$ cat config.mk
export PLATFORM = ihp-sg13g2
export DESIGN_NAME = logic_gate_unit
export DESIGN_NICKNAME = d
export VERILOG_FILES = /design/src/rtl/logic_gate_unit_pkg.sv /design/src/rtl/logic_gate_unit_gate_cell.sv /design/src/rtl/logic_gate_unit.sv
export SDC_FILE = /design/constraint.sdc
export NUM_CORES = 1
export LEC_CHECK = 0
export BUFFER_PORTS_ARGS = -buffer_cell sg13g2_buf_2
export CAP_MARGIN = 10
export CORE_ASPECT_RATIO = 0.7
export CORE_MARGIN = 17
export CORE_UTILIZATION = 45
export DETAILED_ROUTE_END_ITERATION = 6
export PLACE_DENSITY = 0.69
export SYNTH_ARGS = -nofsm -noshare
export SYNTH_HDL_FRONTEND = slang
export SYNTH_HIERARCHICAL = 1
export SYNTH_SLANG_ARGS = --single-unit
export TNS_END_PERCENT = 20
$ cat constraint.sdc
create_clock -name clk -period 0.8 [get_ports clk]
set_input_delay 0.04 -clock clk [delete_from_list [all_inputs] [get_ports clk]]
set_output_delay 0.04 -clock clk [all_outputs]
set_load 0.005 [all_outputs]
$ cat src/rtl/logic_gate_unit_pkg.sv
// Shared types for logic_gate_unit: op codes, buffer occupancy states, buffer depth.
package logic_gate_unit_pkg;

  typedef enum logic [2:0] {
    OP_AND    = 3'd0,
    OP_OR     = 3'd1,
    OP_NAND   = 3'd2,
    OP_NOR    = 3'd3,
    OP_XOR    = 3'd4,
    OP_XNOR   = 3'd5,
    OP_NOT_A  = 3'd6,
    OP_PASS_A = 3'd7
  } op_e;

  typedef enum logic [1:0] {
    ST_EMPTY = 2'd0,
    ST_ONE   = 2'd1,
    ST_FULL  = 2'd2
  } state_e;

  localparam int unsigned DEPTH = 2;

endpackage

$ cat src/rtl/logic_gate_unit_gate_cell.sv
// gate_cell: 1-bit logic cell; every op and the 8:1 op select are built from 2-input NANDs.
module gate_cell (
  input  logic       a,
  input  logic       b,
  input  logic [2:0] op,
  output logic       z
);

  wire w_na, w_nb, w_nand, w_and, w_or, w_nor;
  wire w_xa, w_xb, w_xor, w_xnor, w_pass;
  wire [2:0] w_ns;
  wire [7:0] w_l0;
  wire [3:0] w_l1;
  wire [1:0] w_l2;
  wire       w_l3;

  nand u_na   (w_na,   a,      a);
  nand u_nb   (w_nb,   b,      b);
  nand u_nand (w_nand, a,      b);
  nand u_and  (w_and,  w_nand, w_nand);
  nand u_or   (w_or,   w_na,   w_nb);
  nand u_nor  (w_nor,  w_or,   w_or);
  nand u_xa   (w_xa,   a,      w_nand);
  nand u_xb   (w_xb,   b,      w_nand);
  nand u_xor  (w_xor,  w_xa,   w_xb);
  nand u_xnor (w_xnor, w_xor,  w_xor);
  nand u_pass (w_pass, w_na,   w_na);

  assign w_l0 = {w_pass, w_na, w_xnor, w_xor, w_nor, w_nand, w_or, w_and};

  for (genvar s = 0; s < 3; s++) begin : g_sel_inv
    nand u_inv (w_ns[s], op[s], op[s]);
  end

  // Binary mux tree, one level per op bit: out = nand(nand(hi, s), nand(lo, ~s)).
  for (genvar j = 0; j < 4; j++) begin : g_lvl1
    wire w_hi, w_lo;
    nand u_hi  (w_hi,    w_l0[2*j+1], op[0]);
    nand u_lo  (w_lo,    w_l0[2*j],   w_ns[0]);
    nand u_out (w_l1[j], w_hi,        w_lo);
  end

  for (genvar k = 0; k < 2; k++) begin : g_lvl2
    wire w_hi, w_lo;
    nand u_hi  (w_hi,    w_l1[2*k+1], op[1]);
    nand u_lo  (w_lo,    w_l1[2*k],   w_ns[1]);
    nand u_out (w_l2[k], w_hi,        w_lo);
  end

  wire w_hi3, w_lo3;
  nand u_hi3  (w_hi3, w_l2[1], op[2]);
  nand u_lo3  (w_lo3, w_l2[0], w_ns[2]);
  nand u_out3 (w_l3,  w_hi3,   w_lo3);

  assign z = w_l3;

endmodule

$ cat src/rtl/logic_gate_unit.sv
// logic_gate_unit: registered bitwise logic unit with a 2-entry valid/ready output buffer.
// Define LOGIC_GATE_UNIT_PARITY_EN to store and drive even parity of each result on out_par.
module logic_gate_unit
  import logic_gate_unit_pkg::*;
#(
  parameter int unsigned W   = 8,
  parameter int unsigned OPW = 3
) (
  input  logic           clk,
  input  logic           rst_n,
  input  logic           in_valid,
  output logic           in_ready,
  input  logic [W-1:0]   in_a,
  input  logic [W-1:0]   in_b,
  input  logic [OPW-1:0] in_op,
  output logic           out_valid,
  input  logic           out_ready,
  output logic [W-1:0]   out_z,
  output logic [OPW-1:0] out_op,
  output logic           out_par
);

  logic [W-1:0]   w_z;
  logic           w_acc;
  logic           w_ret;
  state_e         r_state;
  state_e         w_state_d;
  logic           r_in_ready;
  logic           r_wr_ptr;
  logic           r_rd_ptr;
  logic [W-1:0]   r_z_mem  [DEPTH];
  logic [OPW-1:0] r_op_mem [DEPTH];

  for (genvar i = 0; i < int'(W); i++) begin : g_cell
    gate_cell u_cell (
      .a  (in_a[i]),
      .b  (in_b[i]),
      .op (in_op),
      .z  (w_z[i])
    );
  end

  assign in_ready  = r_in_ready;
  assign out_valid = (r_state != ST_EMPTY);
  assign w_acc     = in_valid && r_in_ready;
  assign w_ret     = out_valid && out_ready;

  always_comb begin
    w_state_d = r_state;
    unique case (r_state)
      ST_EMPTY: if (w_acc) w_state_d = ST_ONE;
      ST_ONE: begin
        if (w_acc && !w_ret)      w_state_d = ST_FULL;
        else if (!w_acc && w_ret) w_state_d = ST_EMPTY;
      end
      ST_FULL:  if (w_ret) w_state_d = ST_ONE;
      default:  w_state_d = ST_EMPTY;
    endcase
  end

  // in_ready is registered from the next occupancy, so it already reflects this edge's traffic.
  always_ff @(posedge clk or negedge rst_n) begin
    if (!rst_n) begin
      r_state    <= ST_EMPTY;
      r_in_ready <= 1'b1;
      r_wr_ptr   <= 1'b0;
      r_rd_ptr   <= 1'b0;
      for (int i = 0; i < int'(DEPTH); i++) begin
        r_z_mem[i]  <= '0;
        r_op_mem[i] <= '0;
      end
    end else begin
      r_state    <= w_state_d;
      r_in_ready <= (w_state_d != ST_FULL);
      if (w_acc) begin
        r_z_mem[r_wr_ptr]  <= w_z;
        r_op_mem[r_wr_ptr] <= in_op;
        r_wr_ptr           <= ~r_wr_ptr;
      end
      if (w_ret) r_rd_ptr <= ~r_rd_ptr;
    end
  end

  assign out_z  = r_z_mem[r_rd_ptr];
  assign out_op = r_op_mem[r_rd_ptr];

`ifdef LOGIC_GATE_UNIT_PARITY_EN
  logic r_par_mem [DEPTH];

  always_ff @(posedge clk or negedge rst_n) begin
    if (!rst_n) begin
      for (int i = 0; i < int'(DEPTH); i++) r_par_mem[i] <= 1'b0;
    end else if (w_acc) begin
      r_par_mem[r_wr_ptr] <= ^w_z;
    end
  end

  assign out_par = r_par_mem[r_rd_ptr];
`else
  assign out_par = 1'b0;
`endif

endmodule
==> impl_metrics.tcl, run 1 <==
set metrics [dict create \
    status "finished, violations left" \
    failed_checks "negative setup slack" \
    chipHeight_um 107.6 \
    fin_nets 341 \
    rsz0062_at_grt "true" \
    critPathCaptureType "flip-flop" \
    antennaDiodeCount 0 \
    cts_tree "done" \
    period_needed_ns 0.8004 \
    yosysWarnings 11 \
    hold_path.class "primary input to async pin" \
    clock.fmax_ghz 1.249 \
    die_w_um 139.1 \
    synthXorXnorAreaFrac 0.008338 \
    synth_top_area_cell "dfrbpq_1" \
    synth_comb_area_leader "simple AND/OR/NAND/NOR gates" \
    vias 1923 \
    final_antenna_net_count 0 \
    synth_seq_cells 27 \
    dieArea_um2 14970 \
    finalCritPeriodShare 1.000 \
    synth_top_area_share 0.3799 \
    timing.hold.ws_ns 0.07891 \
    grt_pass1_vias 1970 \
    htreeDepth 2 \
    drv_fanout 0 \
    grt_use_metal3 0.1107 \
    avgSynthCellArea_um2 15.97 \
    pre_cts_ws_ns -0.2060 \
    fin_ws_ns -0.0003562 \
    path_buf_inv 1 \
    antenna_found_initial 0 \
    crit_family "simple AND/OR/NAND/NOR gates" \
    yosys.area_share.simple 0.3153 \
    fillers 385 \
    critPathSlowestCell "dfrbpq_2" \
    critical_path_required_ns 0.88 \
    drive_above_1_share 0.2618 \
    cts.sinks 27 \
    clock_latency_ns 0.20 \
    muxShareOfSynthArea 0.1725 \
    mostFrequentLayoutCell "buf_2" \
    rows 18 \
    synth.net_count 241 \
    final_cell_mix "48 x buf_2, 32 x mux2_1, 32 x buf_1" \
    grt_pass1_wl_um 11410 \
    syn_to_final_growth_pct 29.49 \
    route.detailed.drc 0 \
    power.leakage_nw 189.1 \
    dp_hpwl_um 5550 \
    start_util 0.4890 \
    skew_ns 0.007591 \
    crit_fanout 8 \
    gp_congestion 0.5024 \
    hold_viol 0 \
    cp.arrival_ns 0.88 \
    nWellTaps 0 \
    timing.slew.headroom 0.9392 \
    placed_area_um2 4364 \
    final-max-slew-violation-count 0 \
    criticalPathCategory "flip-flop to flip-flop" \
    use_metal4 0.002969 \
    p_per_area_nw_per_um2 1218 \
    synthTopCellsByArea "dfrbpq_1 38%, mux2_1 17%, nor2b_1 7.0%" \
    critPathLaunchType "flip-flop" \
    syn_area_um2 3482 \
    syn-instance-count 218 \
    crit_path_frequent_cell "nor2b_2" \
    p_total_w 0.005492 \
    clock-root-buffer "buf_4" \
    ir_worst_vdd_mv 11.70 \
    detail_route.wl_per_cell_um 22.08 \
    cts_buffer_depth 2 \
    use_metal2 0.1580 \
    top_usage_layer "Metal2" \
    synth_compound_area_frac 0.09276 \
    tightest_slew_ns 0.1524 \
    cap_violations 0 \
    portBuffers 35 \
    grt_usage 0.06610 \
    clk_pin_slew_ns 0.05 \
    cp_cell_sequence "nor2b_2 -> nor2b_2 -> buf_8 -> mux2_2" \
    vias_per_cell 6.066 \
    fin_area_um2 4509 \
    synth_cell_types 26 \
    grt_max_degree 9 \
    grt-ovfl-total 0 \
    drt-initial-drc-count 133 \
    coreArea_um2 7120 \
    yosysSeqAreaShare 0.3799 \
    first_pass_iters 4 \
    cts_buffers 5 \
    setup_viol 1 \
    cpPeakStageDelay_ns 0.19 \
    ioPinCount 37 \
    totalWireLength_um 6998 \
]
-- final timing paths --
| path | startpoint | to | slack [ns] | depth (start not counted) |
|---|---|---|---|---|
| worst max-delay path | in_ready$_DFF_PN1_ | r_z_mem[12]$_DFFE_PN0P_ | -0.0004 | 4 |
| worst min-delay path | rst_n | r_state[0]$_DFF_PN0_ | 0.08 | 1 |
| worst max register to register | in_ready$_DFF_PN1_ | r_z_mem[12]$_DFFE_PN0P_ | -0.0004 | 4 |
| worst min register to register | r_wr_ptr$_DFFE_PN0P_ | r_wr_ptr$_DFFE_PN0P_ | 0.32 | 1 |
| max in group asynchronous | rst_n | r_op_mem[3]$_DFFE_PN0P_ | 0.52 | 2 |
| min in group clk | in_valid | r_wr_ptr$_DFFE_PN0P_ | 0.17 | 4 |
-- per-layer routing --
layer / vias up / wire, um / part of all wire
Metal5: - / 0 / 0
Metal4: 0 / 194 / 0.028
Metal3: 43 / 3283 / 0.47
Metal2: 860 / 3519 / 0.50
Metal1: 1020 / - / -
-- synthesized netlist by cell type --
| master | number |
|---|---|
| nand2_2 | 1 |
| nor3_1 | 9 |
| xnor2_1 | 1 |
| dfrbpq_1 | 27 |
| or3_1 | 8 |
| nand4_1 | 16 |
| a21oi_1 | 10 |
| buf_1 | 2 |
| xor2_1 | 1 |
| nor2_1 | 8 |
| a21o_1 | 8 |
| tielo | 1 |
| nor2b_1 | 27 |
| mux2_1 | 32 |
| nand2_1 | 9 |
| nand2b_1 | 1 |
| a221oi_1 | 9 |
| nor2b_2 | 2 |
| nand3_1 | 24 |
| nand3b_1 | 1 |
| mux2_2 | 1 |
| inv_1 | 9 |
| or2_1 | 1 |
| buf_4 | 1 |
| or2_2 | 8 |
| buf_8 | 1 |
-- logic make-up (layout without fill, tap and decap cells) --
kind of cell / Yosys count / count (layout)
AOI/OAI and AO/OA: 27 / 27
DFF: 27 / 27
xor gates and xnor gates: 2 / 2
buffers and inverters: 13 / 112
muxes: 33 / 33
other: 1 / 1
and+or+nand+nor: 115 / 115
-- where the power goes --
part,switching [W],internal (W)
Combinational,0.000679,0.00132
Sequential,0.000262,0.00272
Clock,0.000284,0.000235
-- through the flow --
step / setup TNS, ns / utilization / instances
4_1_cts: -0.09427 / 0.6315 / 316
6_report: -0.0003562 / 0.6333 / 317
5_1_grt: -0.7478 / 0.6333 / 317
3_5_place_dp: -2.555 / 0.6129 / 309
2_1_floorplan: -0.01755 / - / 218
3_3_place_gp: -2.427 / 0.6129 / 309
-- flip-flops by register name, summed over array words and instances (netlist names) --
signal	flops
in_ready	1
r_wr_ptr	1
r_op_mem	6
r_state	2
r_rd_ptr	1
r_z_mem	16
-- area by class of cell --
type / instances / area, um^2 / area share
Multi-Input combinational cell: 177 / 2050 / 0.4547
Inverter: 9 / 48.99 / 0.01087
Timing Repair Buffer: 97 / 997.9 / 0.2213
Clock buffer: 5 / 72.58 / 0.01610
Sequential cell: 27 / 1326 / 0.2942
Clock inverter: 1 / 5.443 / 0.001207
Tie cell: 1 / 7.258 / 0.001610
-- worst reg2reg max path, stage by stage (launching register included) --
cell and delay (ns):
dfrbpq_2 0.19, nor2b_2 0.06, nor2b_2 0.15, buf_8 0.12, mux2_2 0.18
-- what timing repair did --
item / CTS / global route
hold buffers: 1 / 0
endpoints found under the hold margin: 2 / 0
gates resized for setup: 8 / 1
pin swaps: 0 / 6
setup buffers: 0 / 1
setup endpoints to repair: 16 / 32
(Power assumes the default switching activity.)
==> inputs of run 2 (changes only) <==
--- a/config.mk
+++ b/config.mk
@@ -12,2 +12,3 @@
 export CORE_UTILIZATION = 45
+export CTS_BUF_LIST = sg13g2_buf_8
 export DETAILED_ROUTE_END_ITERATION = 6
==> constraint.sdc (replaced) <==
create_clock -name clk -period 0.8 [get_ports clk]
set_input_delay 0.16 -clock clk [delete_from_list [all_inputs] [get_ports clk]]
set_output_delay 0.16 -clock clk [all_outputs]
set_load 0.005 [all_outputs]
==> impl_metrics.tcl, run 2 (synthesis results as in run 1) <==
set metrics [dict create \
    timing.slew.headroom 0.9237 \
    p_sw_frac 0.2188 \
    final-max-slew-violation-count 0 \
    grt_usage 0.06926 \
    grt_pass1_vias 2074 \
    timing.hold.ws_ns 0.1630 \
    grt_pass1_wl_um 11970 \
    rows 18 \
    dp_hpwl_um 5534 \
    reg_top3 "r_z_mem: 16 flops, r_op_mem: 6 flops, r_state: 2 flops" \
    syn_to_final_growth_pct 42.68 \
    first_pass_iters 4 \
    cap_violations 0 \
    dieArea_um2 14970 \
    top_register "r_z_mem" \
    final_cell_mix "43 x buf_1, 42 x buf_2, 32 x mux2_1" \
    route.detailed.drc 0 \
    failed_checks "negative setup slack" \
    p_per_area_nw_per_um2 1183 \
    chipHeight_um 107.6 \
    cts_buffer_depth 2 \
    skew_ns 0.002931 \
    clock_latency_ns 0.14 \
    drv_fanout 0 \
    gp_congestion 0.4999 \
    setup_viol 26 \
    clock.fmax_ghz 1.122 \
    hold_path.class "primary input to flip-flop" \
    drt-initial-drc-count 85 \
    seqPwrFrac 0.507 \
    rsz0062_at_grt "true" \
    mostFrequentLayoutCell "buf_1" \
    antenna_found_initial 0 \
    critical_path_required_ns 0.83 \
    period_needed_ns 0.8911 \
    antennaDiodeCount 0 \
    cp.arrival_ns 0.92 \
    status "finished, violations left" \
    final_util 0.6978 \
    layoutNonFillerInstCount 329 \
    portBuffers 35 \
    placedCellCount 320 \
    pwr-share-clk 0.132 \
    hold_viol 0 \
    tightest_slew_ns 0.1913 \
    die_w_um 139.1 \
    vias 1952 \
    detail_route.wl_per_cell_um 22.17 \
    ioPinCount 37 \
    totalWireLength_um 7293 \
    fillers 340 \
    critPathCaptureType "flip-flop" \
    grt-ovfl-total 0 \
    power_switching_w 0.001286 \
    power.leakage_nw 176.7 \
    cts_buffers 5 \
    clock-root-buffer "buf_8" \
    grt_max_degree 9 \
    criticalPathCategory "primary input to flip-flop" \
    hold_buffers 0 \
    clk_pin_slew_ns 0.03 \
    p_int_w 0.004592 \
    coreArea_um2 7120 \
    critPathLaunchType "primary input" \
    final_antenna_net_count 0 \
    cts_tree "done" \
    vias_per_cell 5.933 \
    cts.sinks 27 \
    fin_nets 353 \
    finalCritPeriodShare 1.114 \
    drive_above_1_share 0.2918 \
    crit_fanout 7 \
    ir_worst_vdd_mv 21.51 \
    largest_reg_flops 16 \
    start_util 0.4890 \
    htreeDepth 2 \
    nWellTaps 0 \
    fin_ws_ns -0.09110 \
    p_comb_frac 0.361 \
]
run 2: metrics by stage:
| step | total power [W] | setup TNS [ns] | cell area (um^2) | worst slack, ns |
|---|---|---|---|---|
| final | 0.005878 | -1.324 | 4968 | -0.09110 |
| after global routing | 0.006185 | -2.481 | 4968 | -0.1357 |
| after CTS | 0.005866 | -1.369 | 4819 | -0.07816 |
| after detailed placement | 0.004949 | -4.707 | 4474 | -0.3247 |
| after global placement | 0.004903 | -4.446 | 4474 | -0.2924 |
| after floorplan | 0.004076 | -0.3090 | 3482 | -0.03103 |
run 2: critical path, cell delays in order:
cell	delay, ns
buf_16	0.06
buf_16	0.07
buf_16	0.07
nor2b_2	0.08
a221oi_1	0.16
nand4_1	0.12
nand3_1	0.08
mux2_1	0.10
run 2: path summary, 6_finish.rpt:
kind | startpoint | to | slack (ns) | cells past startpoint
worst max-delay path | in_op[1] | r_z_mem[2]$_DFFE_PN0P_ | -0.09 | 8
worst min-delay path | out_ready | in_ready$_DFF_PN1_ | 0.16 | 2
worst max register to register | in_ready$_DFF_PN1_ | r_z_mem[12]$_DFFE_PN0P_ | 0.03 | 4
worst min register to register | r_wr_ptr$_DFFE_PN0P_ | r_wr_ptr$_DFFE_PN0P_ | 0.31 | 1
max in group asynchronous | rst_n | r_z_mem[8]$_DFFE_PN0P_ | 0.32 | 2
min in group asynchronous | rst_n | in_ready$_DFF_PN1_ | 0.22 | 1
run 2: timing repair:
item | 4_1_cts | 5_1_grt
pin swaps | 26 | 9
setup buffers | 2 | 1
setup endpoints to repair | 27 | 32
resized for setup | 22 | 21
run 2: metal layers:
layer	GRT usage	routed length (um)	up-vias
Metal5	0	0	-
Metal4	0	147	0
Metal1	-	-	1042
Metal2	0.1656	3804	878
Metal3	0.1183	3342	32
run 2: area by class of cell:
type | count | area [um^2] | share of cell area
Multi-Input combinational cell | 177 | 2099 | 0.4226
Timing Repair Buffer | 109 | 1363 | 0.2743
Clock buffer | 5 | 117.9 | 0.02374
Sequential cell | 27 | 1326 | 0.2670
Inverter | 9 | 48.99 | 0.009861
Tie cell | 1 | 7.258 | 0.001461
Clock inverter | 1 | 5.443 | 0.001096
run 2: power groups by stage:
stage	logic, W	clock network [W]	registers, W
final	0.00212	0.000778	0.00298
after global routing	0.00230	0.000842	0.00304
after CTS	0.00209	0.000785	0.00299
after detailed placement	0.00196	0	0.00299
after global placement	0.00194	0	0.00297
after floorplan	0.00118	0	0.00290
